$ cat src/rtl/conv_pkg.sv
// Shared types and word-layout constants for the convolution input stream.
package conv_pkg;

  typedef enum logic [2:0] {
    StIdle,
    StKick,
    StBurst,
    StGap,
    StDrain,
    StWaitDone
  } state_e;

  localparam int unsigned CH1_LSB       = 0;
  localparam int unsigned CH2_LSB       = 16;
  localparam int unsigned CH_W          = 16;
  localparam int unsigned LB_LEN        = 4;
  localparam int unsigned BURST_DEFAULT = 16;

endpackage

$ cat src/rtl/stream_rd_pipe.sv
// Two-stage alignment of SRAM read data to the conv_num stream; flush drops in-flight reads.
module stream_rd_pipe
  import conv_pkg::*;
(
  input  logic        clk,
  input  logic        rst_n,
  input  logic        flush,
  input  logic        mem_req,
  input  logic [31:0] mem_rdata,
  output logic [31:0] conv_num,
  output logic        conv_num_valid
);

  logic rd_vld_q;

  always_ff @(posedge clk or negedge rst_n) begin
    if (!rst_n) begin
      rd_vld_q       <= 1'b0;
      conv_num_valid <= 1'b0;
      conv_num       <= '0;
    end else begin
      rd_vld_q       <= mem_req & ~flush;
      conv_num_valid <= rd_vld_q & ~flush;
      // conv_num holds its last value whenever no word is delivered.
      if (rd_vld_q && !flush) begin
        conv_num <= {mem_rdata[CH2_LSB +: CH_W], mem_rdata[CH1_LSB +: CH_W]};
      end
    end
  end

endmodule

$ cat src/rtl/ifmap_streamer.sv
// Streams a packed feature map from SRAM to the convolution controller in gapped bursts.
module ifmap_streamer
  import conv_pkg::*;
#(
  parameter int unsigned ADDR_W = 12,
  parameter int unsigned CNT_W  = 16
) (
  input  logic              clk,
  input  logic              rst_n,
  input  logic              go,
  input  logic              abort,
  input  logic [ADDR_W-1:0] base_addr,
  input  logic [CNT_W-1:0]  pix_total,
  input  logic [CNT_W-1:0]  burst_len,
  input  logic [CNT_W-1:0]  gap_len,
  output logic              mem_req,
  output logic [ADDR_W-1:0] mem_addr,
  input  logic [31:0]       mem_rdata,
  output logic              start,
  output logic [31:0]       conv_num,
  output logic              conv_num_valid,
  input  logic              conv_done,
  output logic              busy,
  output logic              done
);

  state_e            state_q, state_d;
  logic [ADDR_W-1:0] base_q, base_d, mem_addr_d;
  logic [CNT_W-1:0]  total_q, total_d, blen_q, blen_d, gap_q, gap_d;
  logic [CNT_W-1:0]  sent_q, sent_d, bcnt_q, bcnt_d, gcnt_q, gcnt_d;
  logic [CNT_W-1:0]  blen_eff;
  logic [CNT_W:0]    sent_inc, bcnt_inc, gcnt_inc;
  logic              flag_q, flag_d, done_d;

  assign blen_eff = (blen_q == '0) ? CNT_W'(1) : blen_q;
  assign sent_inc = {1'b0, sent_q} + (CNT_W + 1)'(1);
  assign bcnt_inc = {1'b0, bcnt_q} + (CNT_W + 1)'(1);
  assign gcnt_inc = {1'b0, gcnt_q} + (CNT_W + 1)'(1);

  always_comb begin
    state_d = state_q;
    base_d  = base_q;
    total_d = total_q;
    blen_d  = blen_q;
    gap_d   = gap_q;
    sent_d  = sent_q;
    bcnt_d  = bcnt_q;
    gcnt_d  = gcnt_q;
    flag_d  = flag_q;
    done_d  = 1'b0;

    if (conv_done && (state_q inside {StKick, StBurst, StGap, StDrain})) flag_d = 1'b1;

    unique case (state_q)
      StIdle: begin
        if (go && !abort) begin
          base_d  = base_addr;
          total_d = pix_total;
          blen_d  = burst_len;
          gap_d   = gap_len;
          sent_d  = '0;
          bcnt_d  = '0;
          gcnt_d  = '0;
          if (pix_total == '0) done_d = 1'b1;
          else state_d = StKick;
        end
      end
      StKick: state_d = StBurst;
      StBurst: begin
        sent_d = sent_inc[CNT_W-1:0];
        if (sent_inc == {1'b0, total_q}) begin
          state_d = StDrain;
          gcnt_d  = '0;
        end else if (bcnt_inc == {1'b0, blen_eff}) begin
          bcnt_d = '0;
          gcnt_d = '0;
          if (gap_q != '0) state_d = StGap;
        end else begin
          bcnt_d = bcnt_inc[CNT_W-1:0];
        end
      end
      StGap: begin
        if (gcnt_inc == {1'b0, gap_q}) begin
          state_d = StBurst;
          bcnt_d  = '0;
        end else begin
          gcnt_d = gcnt_inc[CNT_W-1:0];
        end
      end
      // Two cycles let the last request clear the read pipeline.
      StDrain: begin
        if (gcnt_inc == (CNT_W + 1)'(2)) state_d = StWaitDone;
        else gcnt_d = gcnt_inc[CNT_W-1:0];
      end
      StWaitDone: begin
        if (conv_done || flag_q) begin
          done_d  = 1'b1;
          state_d = StIdle;
        end
      end
      default: state_d = StIdle;
    endcase

    if (abort) begin
      state_d = StIdle;
      done_d  = 1'b0;
    end
    if (state_d == StIdle) flag_d = 1'b0;

    mem_addr_d = mem_addr;
    if (state_d == StBurst) mem_addr_d = base_d + sent_d[ADDR_W-1:0];
  end

  always_ff @(posedge clk or negedge rst_n) begin
    if (!rst_n) begin
      state_q  <= StIdle;
      base_q   <= '0;
      total_q  <= '0;
      blen_q   <= '0;
      gap_q    <= '0;
      sent_q   <= '0;
      bcnt_q   <= '0;
      gcnt_q   <= '0;
      flag_q   <= 1'b0;
      mem_req  <= 1'b0;
      mem_addr <= '0;
      start    <= 1'b0;
      busy     <= 1'b0;
      done     <= 1'b0;
    end else begin
      state_q  <= state_d;
      base_q   <= base_d;
      total_q  <= total_d;
      blen_q   <= blen_d;
      gap_q    <= gap_d;
      sent_q   <= sent_d;
      bcnt_q   <= bcnt_d;
      gcnt_q   <= gcnt_d;
      flag_q   <= flag_d;
      mem_req  <= (state_d == StBurst);
      mem_addr <= mem_addr_d;
      start    <= (state_d == StKick);
      busy     <= (state_d != StIdle);
      done     <= done_d;
    end
  end

  stream_rd_pipe u_rd_pipe (
    .clk            (clk),
    .rst_n          (rst_n),
    .flush          (abort),
    .mem_req        (mem_req),
    .mem_rdata      (mem_rdata),
    .conv_num       (conv_num),
    .conv_num_valid (conv_num_valid)
  );

endmodule

$ cat config.mk
export PLATFORM = ihp-sg13g2
export DESIGN_NAME = ifmap_streamer
export DESIGN_NICKNAME = d
export VERILOG_FILES = /design/src/rtl/conv_pkg.sv /design/src/rtl/stream_rd_pipe.sv /design/src/rtl/ifmap_streamer.sv
export SDC_FILE = /design/constraint.sdc
export NUM_CORES = 1
export LEC_CHECK = 0
export ABC_AREA = 1
export BUFFER_PORTS_ARGS = -buffer_cell sg13g2_buf_4
export CORE_MARGIN = 20
export CORE_UTILIZATION = 35
export DETAILED_ROUTE_END_ITERATION = 12
export PLACE_DENSITY = 0.65
export RECOVER_POWER = 25
export SKIP_LAST_GASP = 1
export SYNTH_ARGS = -nofsm -noshare
export SYNTH_HDL_FRONTEND = slang
export SYNTH_SLANG_ARGS = --single-unit
export TNS_END_PERCENT = 20
$ cat constraint.sdc
create_clock -name clk -period 2.6 [get_ports clk]
set_clock_uncertainty 0.05 [all_clocks]
set_input_delay 0 -clock clk [delete_from_list [all_inputs] [get_ports clk]]
set_output_delay 0 -clock clk [all_outputs]
set_load 0.01 [all_outputs]
$ cat ihp-sg13g2_excerpts/config.mk
# Some lines of ihp-sg13g2/config.mk
# The design's config.mk overrides what is set with ?=.
export DONT_USE_CELLS += \
sg13g2_lgcp_1 \
sg13g2_sighold \
sg13g2_slgcp_1 \
sg13g2_dfrbp_2
export MIN_ROUTING_LAYER    ?= Metal2
export MAX_ROUTING_LAYER    ?= Metal5
$ cat ihp-sg13g2_excerpts/tech.lef
# Some lines of ihp-sg13g2/lef/sg13g2_tech.lef
LAYER Metal1
  TYPE ROUTING ;
  DIRECTION HORIZONTAL ;
  PITCH 0.42 ;
  WIDTH 0.16 ;
END Metal1
LAYER Metal2
  TYPE ROUTING ;
  DIRECTION VERTICAL ;
  PITCH 0.48 ;
  WIDTH 0.20 ;
END Metal2
LAYER Metal3
  TYPE ROUTING ;
  DIRECTION HORIZONTAL ;
  PITCH 0.42 ;
  WIDTH 0.20 ;
END Metal3
LAYER Metal4
  TYPE ROUTING ;
  DIRECTION VERTICAL ;
  PITCH 0.48 ;
  WIDTH 0.20 ;
END Metal4
LAYER Metal5
  TYPE ROUTING ;
  DIRECTION HORIZONTAL ;
  PITCH 0.42 ;
  WIDTH 0.20 ;
END Metal5
# Some lines of ihp-sg13g2/lef/sg13g2_stdcell.lef
SITE CoreSite
  CLASS CORE ;
  SIZE 0.48 BY 3.78 ;
END CoreSite
$ cat ihp-sg13g2_excerpts/setRC.tcl
# Some lines of ihp-sg13g2/setRC.tcl
# kohm/um and pF/um, for estimates until the routed wires are extracted.
set_layer_rc -layer Metal2 -resistance 2.53519E-03 -capacitance 1.69121E-04
set_layer_rc -layer Metal3 -resistance 1.54329E-03 -capacitance 1.82832E-04
set_layer_rc -layer Metal4 -resistance 6.31424E-04 -capacitance 1.66454E-04
set_layer_rc -layer Metal5 -resistance 6.84051E-04 -capacitance 8.57431E-05
set_wire_rc -signal -resistance 2.07259E-03 -capacitance 1.73072E-04
set_wire_rc -clock -resistance 2.48603E-03 -capacitance 1.44812E-04
$ cat ihp-sg13g2_excerpts/cells.lib
/* Parts of the Liberty data used for synthesis and timing (excerpt, values as in the source).
   Cells: for some kinds of gate, the type with the most instances after synthesis (run 1). It also
   covers part of the worst setup path after synthesis (run 1). Delay tables are given for some arcs
   of that path. Other cells, attributes and tables are omitted. */
/* ihp-sg13g2/lib/sg13g2_stdcell_typ_1p20V_25C.lib */
library (sg13g2_stdcell_typ_1p20V_25C) {
  delay_model : table_lookup;
  capacitive_load_unit (1,pf);
  leakage_power_unit : "1pW";
  time_unit : "1ns";
  voltage_unit : "1V";
  nom_temperature : 25;
  nom_voltage : 1.2;
  operating_conditions (sg13g2_stdcell_typ_1p20V_25C) {
    process : 1;
    temperature : 25;
    voltage : 1.2;
  }
  lu_table_template (TIMING_DELAY_7x7ds1) {
    variable_1 : input_net_transition;
    variable_2 : total_output_net_capacitance;
  }
  cell (sg13g2_dfrbpq_1) {
    area : 48.9888;
    cell_leakage_power : 510.516;
    pin (Q) {
      direction : "output";
      function : "IQ";
    }
    pin (CLK) {
      direction : "input";
      capacitance : 0.00276968;
      rise_capacitance : 0.00296935;
      fall_capacitance : 0.00253673;
    }
    pin (D) {
      direction : "input";
      capacitance : 0.00141962;
      rise_capacitance : 0.00140953;
      fall_capacitance : 0.00142972;
    }
    pin (RESET_B) {
      direction : "input";
      capacitance : 0.00508666;
      rise_capacitance : 0.00509659;
      fall_capacitance : 0.00507838;
    }
    ff (IQ,IQN) {
      clear : "RESET_B'";
      clocked_on : "CLK";
      next_state : "D";
    }
  }
  cell (sg13g2_inv_1) {
    area : 5.4432;
    cell_leakage_power : 63.0032;
    pin (Y) {
      direction : "output";
      function : "!(A)";
    }
    pin (A) {
      direction : "input";
      capacitance : 0.00286745;
      rise_capacitance : 0.0029192;
      fall_capacitance : 0.00281571;
    }
  }
  cell (sg13g2_nand2_1) {
    area : 7.2576;
    cell_leakage_power : 81.2456;
    pin (Y) {
      direction : "output";
      function : "!(A*B)";
    }
    pin (A) {
      direction : "input";
      capacitance : 0.00288593;
      rise_capacitance : 0.00292764;
      fall_capacitance : 0.00284422;
    }
    pin (B) {
      direction : "input";
      capacitance : 0.00297812;
      rise_capacitance : 0.00309603;
      fall_capacitance : 0.0028602;
    }
  }
  cell (sg13g2_nand3b_1) {
    area : 12.7008;
    pin (Y) {
      direction : "output";
      function : "!(!A_N*B*C)";
      timing () {
        related_pin : "A_N";
        timing_sense : positive_unate;
        timing_type : combinational;
        cell_fall (TIMING_DELAY_7x7ds1) {
          index_1 ("0.0186, 0.0966, 0.174, 0.3294, 0.6408, 1.263, 2.5074");
          index_2 ("0.001, 0.0234, 0.039, 0.0648, 0.108, 0.18, 0.3");
          values ( \
            "0.0761481, 0.214057, 0.307378, 0.461502, 0.71923, 1.14883, 1.86472", \
            "0.107709, 0.245637, 0.339225, 0.493611, 0.751407, 1.18122, 1.89755", \
            "0.127132, 0.265134, 0.35891, 0.513288, 0.772956, 1.2013, 1.91731", \
            "0.155041, 0.292877, 0.386609, 0.541097, 0.799201, 1.22905, 1.94541", \
            "0.192686, 0.330485, 0.424028, 0.578499, 0.836764, 1.26663, 1.98261", \
            "0.239366, 0.381156, 0.473999, 0.627672, 0.88559, 1.31557, 2.03175", \
            "0.293573, 0.447047, 0.540555, 0.693723, 0.950757, 1.38022, 2.09688" \
          );
        }
      }
    }
    pin (A_N) {
      direction : "input";
      capacitance : 0.00222256;
      rise_capacitance : 0.00225252;
      fall_capacitance : 0.00219259;
    }
    pin (B) {
      direction : "input";
      capacitance : 0.00297309;
      rise_capacitance : 0.00307879;
      fall_capacitance : 0.00286738;
    }
    pin (C) {
      direction : "input";
      capacitance : 0.00298984;
      rise_capacitance : 0.00311115;
      fall_capacitance : 0.00286853;
    }
  }
  cell (sg13g2_nor2_1) {
    area : 7.2576;
    cell_leakage_power : 82.9235;
    pin (Y) {
      direction : "output";
      function : "!(A+B)";
      timing () {
        related_pin : "B";
        timing_sense : negative_unate;
        timing_type : combinational;
        cell_fall (TIMING_DELAY_7x7ds1) {
          index_1 ("0.0186, 0.0966, 0.174, 0.3294, 0.6408, 1.263, 2.5074");
          index_2 ("0.001, 0.0234, 0.039, 0.0648, 0.108, 0.18, 0.3");
          values ( \
            "0.0219387, 0.0737406, 0.108211, 0.165142, 0.260506, 0.419373, 0.68405", \
            "0.0431965, 0.119781, 0.157191, 0.215366, 0.310773, 0.469518, 0.734276", \
            "0.0545436, 0.154157, 0.198188, 0.261703, 0.359724, 0.518755, 0.783124", \
            "0.0688692, 0.205559, 0.262306, 0.339533, 0.449556, 0.615191, 0.880689", \
            "0.0873237, 0.280785, 0.358076, 0.459941, 0.597672, 0.790102, 1.0737", \
            "0.10902, 0.384406, 0.495475, 0.63532, 0.822689, 1.06863, 1.40788", \
            "0.131103, 0.515321, 0.67762, 0.882984, 1.14255, 1.48329, 1.92656" \
          );
        }
      }
    }
    pin (A) {
      direction : "input";
      capacitance : 0.00304068;
      rise_capacitance : 0.00301218;
      fall_capacitance : 0.00306918;
    }
    pin (B) {
      direction : "input";
      capacitance : 0.00291906;
      rise_capacitance : 0.00299277;
      fall_capacitance : 0.00284534;
    }
  }
}
# The excerpt's cells in the synthesized netlist (run 1)
# cell count area_um2
set synth_cell_usage {}
lappend synth_cell_usage {dfrbpq_1 162 7936.2}
lappend synth_cell_usage {nand2_1 123 892.7}
lappend synth_cell_usage {inv_1 85 462.7}
lappend synth_cell_usage {nor2_1 70 508.0}
lappend synth_cell_usage {nand3b_1 7 88.9}
lappend synth_cell_usage {{types not in the excerpt (25)} 429 5004.1}
lappend synth_cell_usage {total 876 14892.6}

# Cell delays on the worst setup path before layout (run 1)
# No wires, ideal clock.
dict set report synth_path_start {
  path_type {register to register}
  launch_clock_arrival_ns 0.0000
}
# cell arc edge_in_out input_slew_ns load_pF cell_delay_ns
set synth_path_arcs {}
lappend synth_path_arcs {dfrbpq_1 CLK->Q rise->rise 0.0000 0.0087 0.1698}
lappend synth_path_arcs {buf_8 A->X rise->rise 0.0467 0.0229 0.0781}
lappend synth_path_arcs {nand3_1 A->Y rise->fall 0.0262 0.0128 0.1186}
lappend synth_path_arcs {nor2_2 B->Y fall->rise 0.1300 0.0139 0.1074}
lappend synth_path_arcs {nand4_1 A->Y rise->fall 0.0915 0.0123 0.1754}
lappend synth_path_arcs {nand3b_1 A_N->Y fall->fall 0.1744 0.0134 0.2035}
lappend synth_path_arcs {nor2_2 B->Y fall->rise 0.1381 0.0110 0.0978}
lappend synth_path_arcs {nand3_1 A->Y rise->fall 0.0820 0.0135 0.1458}
lappend synth_path_arcs {inv_2 A->Y fall->rise 0.1390 0.0088 0.0560}
lappend synth_path_arcs {nand4_1 A->Y rise->fall 0.0457 0.0169 0.1948}
lappend synth_path_arcs {nand2_2 B->Y fall->rise 0.2181 0.0086 0.0855}
lappend synth_path_arcs {xnor2_1 B->Y rise->rise 0.0647 0.0058 0.1016}
lappend synth_path_arcs {inv_2 A->Y rise->fall 0.0840 0.0116 0.0496}
lappend synth_path_arcs {nor3_2 B->Y fall->rise 0.0349 0.0059 0.0919}
lappend synth_path_arcs {nor2_1 B->Y rise->fall 0.0785 0.0055 0.0524}
lappend synth_path_arcs {nand2_2 B->Y fall->rise 0.0394 0.0057 0.0383}
lappend synth_path_arcs {nand2_2 A->Y rise->fall 0.0289 0.0083 0.0469}
lappend synth_path_arcs {nor2_2 B->Y fall->rise 0.0419 0.0294 0.1272}
lappend synth_path_arcs {buf_8 A->X rise->rise 0.1389 0.0298 0.1188}
lappend synth_path_arcs {nand3_1 A->Y rise->fall 0.0337 0.0028 0.0603}
lappend synth_path_arcs {nand2_1 A->Y fall->rise 0.0512 0.0014 0.0328}
dict set report synth_capture {
  arrival_time_ns 2.1524
  required_time_ns 2.4333
  slack_ns 0.2809
}

==> results of run 1 <==
## cell usage after synthesis, drive strengths merged
library cell,n
a21oi,51
and2,5
and3,1
buf,28
dfrbpq,162
inv,88
mux2,58
nand2,132
nand2b,45
nand3,30
nand3b,7
nand4,10
nor2,79
nor2b,14
nor3,10
nor4,14
o21ai,58
or2,1
xnor2,68
xor2,15
## cells by family after synthesis
kind of cell	Yosys count
simple gates	348
flops	162
buf+inv	116
compound gates	109
xor+xnor	83
mux	58
## per-layer routing
| layer | GRT usage (%) | part of all wire (%) |
|---|---|---|
| Metal5 | 0 | 0 |
| Metal3 | 11.2 | 45 |
| Metal2 | 17.0 | 54 |
| Metal4 | 0 | 1.4 |
## cell type report
class / instances / share of cell area [%]
clock inverter: 2 / 0.0530
multi-input combinational: 598 / 30.4
clock buffer: 49 / 7.33
timing repair buffer: 348 / 21.1
sequential: 162 / 38.7
inverter: 88 / 2.38
## what timing repair did
item,CTS,global route
hold buffers,99,0
resized for setup,1,24
setup endpoints to repair,6,47
cloned,0,0
hold endpoints to repair,114,0
pin swaps,0,20
setup buffers,0,24
## path summary, 6_finish.rpt
check	startpoint	endpoint	slack [ns]	cells after the start
min in group asynchronous	rst_n	mem_addr[7]$_DFFE_PN0P_	0.26	2
max in group asynchronous	rst_n	u_rd_pipe.conv_num[25]$_DFFE_PN0P_	1.30	6
min reg2reg	mem_req$_DFF_PN0_	u_rd_pipe.rd_vld_q$_DFF_PN0_	0.23	1
max	gcnt_q[2]$_DFFE_PN0P_	mem_addr[11]$_DFFE_PN0P_	0.12	20
max reg2reg	gcnt_q[2]$_DFFE_PN0P_	mem_addr[11]$_DFFE_PN0P_	0.12	20
min	abort	u_rd_pipe.rd_vld_q$_DFF_PN0_	0.12	3
## tightest hold or removal path: cells and delay by family
family	cells	cell delay, ns
buffers and inverters	2	0.46
and+or+nand+nor	1	0.04
## sequential cells by signal, indices dropped and copies added (netlist names), 3 cells and up
register / count
mem_addr: 12
blen_q: 16
gap_q: 16
gcnt_q: 16
total_q: 16
u_rd_pipe.conv_num: 32
state_q: 3
sent_q: 16
base_q: 12
bcnt_q: 16
## metrics by stage
step           cells  area [µm²]  power (W)  setup WS [ns]  TNS, ns
2_1_floorplan    876       14900    0.00460          0.281        0
3_3_place_gp    1073       17300    0.00513         0.0824        0
3_5_place_dp    1073       17300    0.00515        -0.0189  -0.0681
4_1_cts         1223       20500    0.00794        -0.0317  -0.0965
5_1_grt         1247       20500    0.00811        -0.0692    -1.02
6_report        1247       20500    0.00781          0.119        0
## power breakdown
group	internal, W	switching (W)	total, W
Clock	0.00183	0.000843	0.00267
Combinational	0.000596	0.000499	0.00110
Sequential	0.00390	0.000147	0.00404
==> run_results.csv, run 1 <==
group,metric,value,unit
timing,slew_headroom,88.7,%
cells_and_area,nFillCells,2309,
logic_synthesis,synthMuxAreaShare,7.07,%
drt,wl_metal4,450,µm
run_status,violations,"max-fanout violations",
cells_and_area,final_nets,1344,
logic_synthesis,synth_simple_gate_area_share,19.7,%
cells_and_area,num_antenna_cells,0,
timing,rsz0062_at_grt,"yes",
cells_and_area,multi_input_area,6250,µm²
place,place_hpwl,23.2,mm
worst_setup_path,critPathRequiredTime,2.80,ns
logic_synthesis,syn_area_per_cell,17.0,µm²
worst_setup_path,arrival,2.69,ns
job,maxCapViolCount,0,
cells_and_area,syn_to_final_growth,37.8,%
drt,viasPerCell,5.53,
logic_synthesis,synth-seq-cells,162,
cts,htree_levels,5,
logic_synthesis,synth_cells,876,
cts,numCtsBuffers,49,
timing,min_period_over_period,95.4,%
power,leakagePower,1460,nW
cts,path_clk_slew,0.03,ns
timing,fanout_violations,1,
worst_setup_path,critPathMaxFanout,8,
logic_synthesis,ys_top_cells_by_area,"dfrbpq_1 53%, mux2_1 7.1%, xnor2_1 6.6%",
power,ir_drop,8.40,mV
cts,cts_buffer_depth,3,
cells_and_area,utilization,49.8,%
global_routing,grt_max_degree,17,
drt,drtPass1Iterations,4,
timing,hold_viol,0,
timing,min_period,2.48,ns
global_routing,grt_pass1_vias,7181,
timing,slew_violations,0,
drt,wl,31.5,mm
timing,setup_violations,0,
cells_and_area,seq_area,7940,µm²
drt,ant_nets,0,
cts,tritoncts,"built",
logic_synthesis,synth_comb_area_leader,"simple AND/OR/NAND/NOR gates",
global_routing,grt_first_pass_wirelength,48.8,mm
worst_setup_path,crit_path_max_incr_delay,0.20,ns
floorplan,core,41300,µm²
global_routing,grt_usage,6.91,%
cts,clock_latency,0.37,ns
logic_synthesis,yosysSeqAreaShare,53.3,%
global_routing,gr-total-overflow,0,
drt,wl_per_cell,25.3,µm
worst_setup_path,start_kind,"flip-flop",
worst_setup_path,crit_slowest_cell,"dfrbpq_2",
logic_synthesis,synth_top_cell_area_share,53.3,%
global_routing,antenna_found_initial,0,
worst_setup_path,crit_type,"flip-flop to flip-flop",
worst_hold_path,hp-class,"input pin to flip-flop",
logic_synthesis,synth_cell_types,30,
drt,wl_metal2,16.9,mm
drt,routed-wl-metal3,14.2,mm
cells_and_area,drive_gt1_share,16.8,%
cts,cts-root-buf,"buf_8",
timing,holdWs,0.116,ns
logic_synthesis,ys_warn_count,1,
logic_synthesis,synth_compound_area_share,6.64,%
cells_and_area,final_common_cell,"dfrbpq_1",
drt,vias,6892,
logic_synthesis,yosysTopAreaCell,"dfrbpq_1",
floorplan,design.die.area,60700,µm²
cells_and_area,layout_common_cells,"159 x dfrbpq_1, 123 x buf_1, 120 x nand2_1",
timing,max_freq,403,MHz
logic_synthesis,synth_fp_nets,973,
worst_setup_path,crit_buf_inv,3,
worst_setup_path,path_cells,"nand3_1 -> nor2_2 -> nand4_1 -> nand3b_1 -> nor2_2 -> nand3_1 -> nor2b_2 -> buf_1 -> xnor2_1 -> xnor2_1 -> nand3_1 -> nor2_2 -> nor2b_2 -> nor2b_2 -> nand2_2 -> nor2_2 -> buf_8 -> buf_1 -> nand3_1 -> nand2_1",
logic_synthesis,synthesis.area,14900,µm²
place,routabilityCongestion,0.550,
worst_setup_path,crit_family,"simple AND/OR/NAND/NOR gates",
worst_setup_path,cp-end-kind,"flip-flop",
drt,drc,0,
power,p_per_area,380,nW/µm²
floorplan,num_rows,53,
floorplan,start_util,36.1,%
floorplan,tap_cells,0,
cts,cts.sinks,162,
timing,max_slew.worst_pin.slew,0.284,ns
floorplan,die_x,246,µm
run_status,status,"complete, but fails checks",
floorplan,io_pins,146,
floorplan,die-height,246,µm
drt,first_iter_violations,234,
place,port_buffers,145,
logic_synthesis,synthXorXnorAreaFrac,8.09,%
(Power assumes the default switching activity.)
==> inputs of run 2 (changes only) <==
- ABC_AREA: 1 -> unset
==> run 2 against run 1 <==
Compared with the run above: the flow still finishes with violations (max-fanout violations); sequential share of layout area is 1.4 points lower; core utilization is 3.2 points lower; setup slack improved by 0.075 ns; clock power about the same; synthesized area increased by 10%; first-iteration DRC count increased by 9.0%; non-clock buffer count fell by 20; critical path depth down 4; critical endpoint is now bcnt_q[1]$_DFFE_PN0P_; highest routed layer unchanged.
==> run_results.csv, run 2 <==
group,metric,value,unit
logic_synthesis,synth_most_common_cell,"dfrbpq_1",
cts,path_clk_slew,0.03,ns
logic_synthesis,synth_fp_nets,1051,
drt,viasPerCell,6.03,
worst_setup_path,startpoint,"sent_q[2]$_DFF_PN0_",
timing,slew_headroom,84.4,%
timing,rsz0062_at_grt,"yes",
timing,fanout_violations,1,
worst_setup_path,r2r_slack,0.19,ns
global_routing,grt_max_degree,17,
worst_setup_path,critPathMaxFanout,8,
worst_setup_path,r2r_end,"bcnt_q[1]$_DFFE_PN0P_",
logic_synthesis,yosysSeqAreaShare,48.3,%
place,routabilityCongestion,0.503,
logic_synthesis,synth_top_cell_area_share,48.3,%
logic_synthesis,synth.cells.most_frequent,"162 x dfrbpq_1, 108 x mux2_1, 97 x o21ai_1, 70 x buf_1, 66 x nand2_1",
floorplan,start_util,35.9,%
logic_synthesis,ys.flop_type,"dfrbpq_1",
logic_synthesis,synth_cell_types,36,
job,maxCapViolCount,0,
power,seqPwrFrac,51.9,%
timing,setup_violations,0,
power,p_clk_share,33.5,%
run_status,violations,"max-fanout violations",
cts,cts.sinks,162,
drt,wl_per_cell,27.9,µm
global_routing,grt_usage,6.97,%
cells_and_area,final_common_cell,"dfrbpq_1",
timing,min_period_over_period,92.5,%
global_routing,antenna_found_initial,0,
cells_and_area,largest_reg_flops,32,
cts,clock_latency,0.38,ns
floorplan,core,45700,µm²
power,p_sw_share,19.3,%
cts,cts_buffer_depth,3,
timing,hold_viol,0,
timing,min_period,2.41,ns
logic_synthesis,ys_top_cells_by_area,"dfrbpq_1 48%, mux2_1 12%, o21ai_1 5.4%",
cells_and_area,regMostFlops,"u_rd_pipe.conv_num",
cts,cts-root-buf,"buf_8",
timing,max_slew.worst_pin.slew,0.392,ns
cells_and_area,syn_to_final_growth,29.6,%
cts,tritoncts,"built",
worst_setup_path,rr_worst_depth,16,
logic_synthesis,synth-seq-cells,162,
drt,drc,0,
timing,max_freq,416,MHz
drt,drtPass1Iterations,4,
logic_synthesis,synth_cells,954,
worst_hold_path,hp-class,"input pin to flip-flop",
power,leakagePower,1700,nW
global_routing,grt_first_pass_wirelength,53.7,mm
cells_and_area,nFillCells,2600,
power,p_per_area,374,nW/µm²
timing,holdWs,0.0394,ns
worst_setup_path,crit_type,"flip-flop to flip-flop",
logic_synthesis,syn_area_per_cell,17.2,µm²
floorplan,die-height,257,µm
floorplan,io_pins,146,
worst_setup_path,r2r-start,"sent_q[2]$_DFF_PN0_",
cells_and_area,num_antenna_cells,0,
floorplan,num_rows,56,
power,ir_drop,12.3,mV
floorplan,design.die.area,65800,µm²
power,internal_power,0.00641,W
cts,numCtsBuffers,49,
logic_synthesis,yosysTopAreaCell,"dfrbpq_1",
cells_and_area,drive_gt1_share,13.4,%
worst_setup_path,start_kind,"flip-flop",
cells_and_area,final_nets,1344,
power,p_total,0.00795,W
drt,ant_nets,0,
timing,slew_violations,0,
floorplan,tap_cells,0,
cells_and_area,layout_common_cells,"162 x dfrbpq_1, 117 x buf_1, 108 x mux2_1",
global_routing,grt_pass1_vias,7908,
worst_setup_path,cp-end-kind,"flip-flop",
floorplan,die_x,257,µm
cts,cts_resized,0,
cts,htree_levels,5,
worst_setup_path,arrival,2.59,ns
drt,first_iter_violations,255,
place,place_hpwl,26.5,mm
logic_synthesis,ys_warn_count,1,
global_routing,gr-total-overflow,0,
drt,wl,34.8,mm
logic_synthesis,synthesis.area,16400,µm²
worst_setup_path,critPathRequiredTime,2.78,ns
drt,vias,7514,
worst_setup_path,endpoint,"bcnt_q[1]$_DFFE_PN0P_",
power,pwr-share-comb,14.6,%
place,port_buffers,145,
power,switchingPower,0.00154,W
run_status,status,"complete, but fails checks",
==> run 2: cell type report <==
cell class              instances  area [µm²]  share of cell area [%]
flip-flops and latches        162        7940                    37.3
multi-input cells             669        7560                    35.5
repair buffers                328        4070                    19.1
clock buffers                  49        1500                    7.07
inverters                      37         201                   0.947
clock inverters                 2        10.9                  0.0512
==> run 2: cells by family after synthesis <==
kind of cell | synth area share, %
AOI/OAI and AO/OA | 9.76
xor gates and xnor gates | 5.92
buffers and inverters | 5.66
DFF | 48.3
muxes | 11.9
and+or+nand+nor | 18.4
==> run 2: worst min-delay path by stage <==
stage / start / endpoint / cells after the start
2_1_floorplan: rst_n / base_q[0]$_DFF_PN0_ / 0
3_3_place_gp: burst_len[0] / blen_q[0]$_DFFE_PN0P_ / 3
3_5_place_dp: burst_len[0] / blen_q[0]$_DFFE_PN0P_ / 3
4_1_cts: go / base_q[3]$_DFF_PN0_ / 4
5_1_grt: go / base_q[3]$_DFF_PN0_ / 4
6_report: go / base_q[3]$_DFF_PN0_ / 4
==> run 2: power by group through the flow <==
stage                     sequential [W]  combinational, W  clock, W
after floorplan                  0.00413          0.000640         0
after global placement           0.00417           0.00116         0
after detailed placement         0.00417           0.00118         0
after CTS                        0.00415           0.00128   0.00271
after global routing             0.00417           0.00127   0.00284
final                            0.00413           0.00116   0.00267
==> run 2: metal layers <==
metal / wire length [µm] / share of wire, % / GRT usage, % / vias to the layer above
Metal4: 548 / 1.6 / 0.0796 / 0
Metal2: 20000 / 58 / 18.2 / 3423
Metal3: 14200 / 41 / 10.4 / 96
Metal1: - / - / - / 3995
Metal5: 0 / 0 / 0 / -
==> run 2: worst max-delay path: stages, from the launching register on <==
cell and delay, ns:
dfrbpq_1 0.23, nand3_1 0.16, nor4_2 0.20, buf_1 0.17, nand3_1 0.18, mux2_1 0.17, mux2_1 0.11, nand4_1 0.05
buf_4 0.10, nand2_2 0.07, nor2b_2 0.07, buf_1 0.14, buf_1 0.17, buf_1 0.14, nor2b_1 0.14, o21ai_1 0.08
o21ai_1 0.04
==> run 2: stage by stage <==
stage | utilization [%] | instances | setup WS (ns) | TNS [ns] | area (µm²)
after floorplan | - | 954 | 0.279 | 0 | 16400
after global placement | 40.3 | 1096 | 0.169 | 0 | 18400
after detailed placement | 40.3 | 1096 | 0.123 | 0 | 18400
after CTS | 47.0 | 1243 | 0.0638 | 0 | 21500
after global routing | 46.5 | 1247 | -0.0319 | -0.0572 | 21300
final | 46.5 | 1247 | 0.194 | 0 | 21300
==> run 2: repair_timing <==
item | 4_1_cts | 5_1_grt
endpoints found under the hold margin | 107 | 0
setup endpoints to repair | 0 | 31
hold buffers | 96 | 0
setup buffers | 0 | 4
==> inputs of run 3 (changes only) <==
- GPL_TIMING_DRIVEN: unset -> 0
- REMOVE_ABC_BUFFERS: unset -> 1
==> run 3 against run 2 <==
Compared with the run above: the run still ends with max-fanout violations unresolved; sequential power is essentially flat; via count is 2.6% higher; register-to-register slack worse by 0.08 ns; setup slack lost 0.076 ns; worst hold slack better by 0.017 ns; core utilization up 1.4 points; combinational power grew 11%; global-route usage is 0.28 points higher; total power increased by 2.0%; first-iteration DRC count grew 38%; cell count up 2.5%; flip-flop and latch count unchanged; largest power group unchanged.
==> run_results.csv, run 3 (synthesized netlist as in run 2, its figures left out) <==
group,metric,value,unit
timing,slew_headroom,84.8,%
cells_and_area,final_nets,1375,
drt,drtPass1Iterations,4,
place,placed_cells,1090,
worst_hold_path,holdPathStages,5,
place,placed_area,18400,µm²
floorplan,num_rows,56,
drt,vias,7710,
job,maxCapViolCount,0,
cts,numCtsBuffers,49,
cts,clock_latency,0.37,ns
cts,cts.sinks,162,
cts,cts_buffer_depth,3,
global_routing,gr-total-overflow,0,
floorplan,die-height,257,µm
floorplan,io_pins,146,
power,leakagePower,1670,nW
drt,ant_nets,0,
global_routing,antenna_found_initial,0,
cells_and_area,final_area,21900,µm²
cts,cts-root-buf,"buf_8",
floorplan,die_x,257,µm
drt,wl,36.4,mm
drt,viasPerCell,6.03,
timing,max_slew.worst_pin.slew,0.380,ns
worst_hold_path,hp-class,"input pin to flip-flop",
floorplan,tap_cells,0,
worst_setup_path,cp-end-kind,"flip-flop",
power,p_per_area,370,nW/µm²
worst_setup_path,rr_worst_depth,14,
global_routing,grt_pass1_vias,8129,
worst_setup_path,critPathRequiredTime,2.78,ns
timing,min_period_over_period,95.5,%
cells_and_area,final_common_cell,"dfrbpq_1",
cts,tritoncts,"built",
cells_and_area,syn_to_final_growth,33.4,%
run_status,violations,"max-fanout violations",
timing,setup_violations,0,
drt,first_iter_violations,352,
global_routing,grt_usage,7.26,%
worst_setup_path,crit_type,"flip-flop to flip-flop",
drt,drc,0,
floorplan,design.die.area,65800,µm²
cells_and_area,regMostFlops,"u_rd_pipe.conv_num",
cells_and_area,layout_common_cells,"159 x dfrbpq_1, 155 x buf_4, 108 x mux2_1",
timing,min_period,2.48,ns
timing,max_freq,403,MHz
run_status,status,"complete, but fails checks",
cells_and_area,largest_reg_flops,32,
worst_setup_path,arrival,2.66,ns
place,place_hpwl,26.7,mm
place,port_buffers,145,
drt,wl_metal4,1.13,mm
timing,rsz0062_at_grt,"yes",
cts,path_clk_slew,0.03,ns
floorplan,start_util,35.9,%
timing,hold_viol,0,
cts,htree_levels,5,
worst_setup_path,start_kind,"flip-flop",
timing,fanout_violations,1,
drt,routed-wl-metal3,16.3,mm
worst_setup_path,critPathMaxFanout,8,
timing,slew_violations,0,
cells_and_area,drive_gt1_share,19.0,%
cells_and_area,stdcell_count,1278,
drt,wl_metal2,18.9,mm
cells_and_area,num_antenna_cells,0,
place,routabilityCongestion,0.517,
power,ir_drop,6.81,mV
drt,wl_per_cell,28.5,µm
cells_and_area,nFillCells,2589,
global_routing,grt_first_pass_wirelength,55.9,mm
global_routing,grt_max_degree,17,
floorplan,core,45700,µm²
[run 3: path summary, 6_finish.rpt]
| check | start | end | slack, ns |
|---|---|---|---|
| max in group asynchronous | rst_n | u_rd_pipe.conv_num[13]$_DFFE_PN0P_ | 1.39 |
| min in group asynchronous | rst_n | u_rd_pipe.conv_num[3]$_DFFE_PN0P_ | 0.31 |
| hold / removal | go | base_q[1]$_DFF_PN0_ | 0.06 |
| setup reg to reg | blen_q[9]$_DFFE_PN0P_ | gcnt_q[14]$_DFFE_PN0P_ | 0.12 |
| hold reg to reg | mem_addr[1]$_DFFE_PN0P_ | mem_addr[1]$_DFFE_PN0P_ | 0.24 |
| setup / recovery | blen_q[9]$_DFFE_PN0P_ | gcnt_q[14]$_DFFE_PN0P_ | 0.12 |
[run 3: timing repair]
item                                    in CTS  in global routing
endpoints found under the setup margin      43                 43
hold buffers                                95                  0
endpoints found under the hold margin      103                  0
resized for setup                           16                 30
setup buffers                               19                 26
pin swaps                                   10                 14
[run 3: per-layer routing]
metal   up-vias  global-route usage, %  part of all wire [%]
Metal5        -                      0                     0
Metal4        0                 0.0464                   3.1
Metal3      156                   11.5                    45
Metal2     3500                   18.1                    52
Metal1     4054                      -                     -
[run 3: where the power goes]
group          total, W  switching [W]  internal, W
Clock           0.00268       0.000857      0.00183
Sequential      0.00414       0.000200      0.00394
Combinational   0.00129       0.000515     0.000772
[run 3: layout make-up]
| class | instances | area, µm² | share of cell area [%] |
|---|---|---|---|
| inverters | 37 | 201 | 0.919 |
| clock inverters | 2 | 10.9 | 0.0497 |
| multi-input cells | 669 | 7610 | 34.7 |
| repair buffers | 359 | 4650 | 21.2 |
| clock buffers | 49 | 1500 | 6.86 |
| flip-flops and latches | 162 | 7940 | 36.2 |
[run 3: critical path, cell delays in order (launching register included)]
cell      delay, ns
dfrbpq_1       0.23
nor4_1         0.17
nand4_1        0.24
a21o_1         0.17
a21o_1         0.12
nor4_1         0.24
nand4_1        0.17
buf_4          0.12
nor2b_2        0.09
or3_2          0.21
buf_4          0.12
nor2_2         0.11
buf_8          0.12
nand3_1        0.08
o21ai_1        0.12
[run 3: through the flow]
step / hold WS, ns / setup WS (ns) / utilization (%) / power, W / setup TNS, ns
2_1_floorplan: 0.00272 / -3.22 / - / 0.00478 / -177.38
3_3_place_gp: 0.116 / -5.71 / 38.9 / 0.00537 / -377.43
3_5_place_dp: 0.117 / -0.731 / 40.1 / 0.00534 / -16.94
4_1_cts: 0.0430 / 0.00438 / 47.3 / 0.00815 / 0
5_1_grt: 0.0840 / -0.0484 / 47.9 / 0.00842 / -0.0993
6_report: 0.0568 / 0.118 / 47.9 / 0.00811 / 0
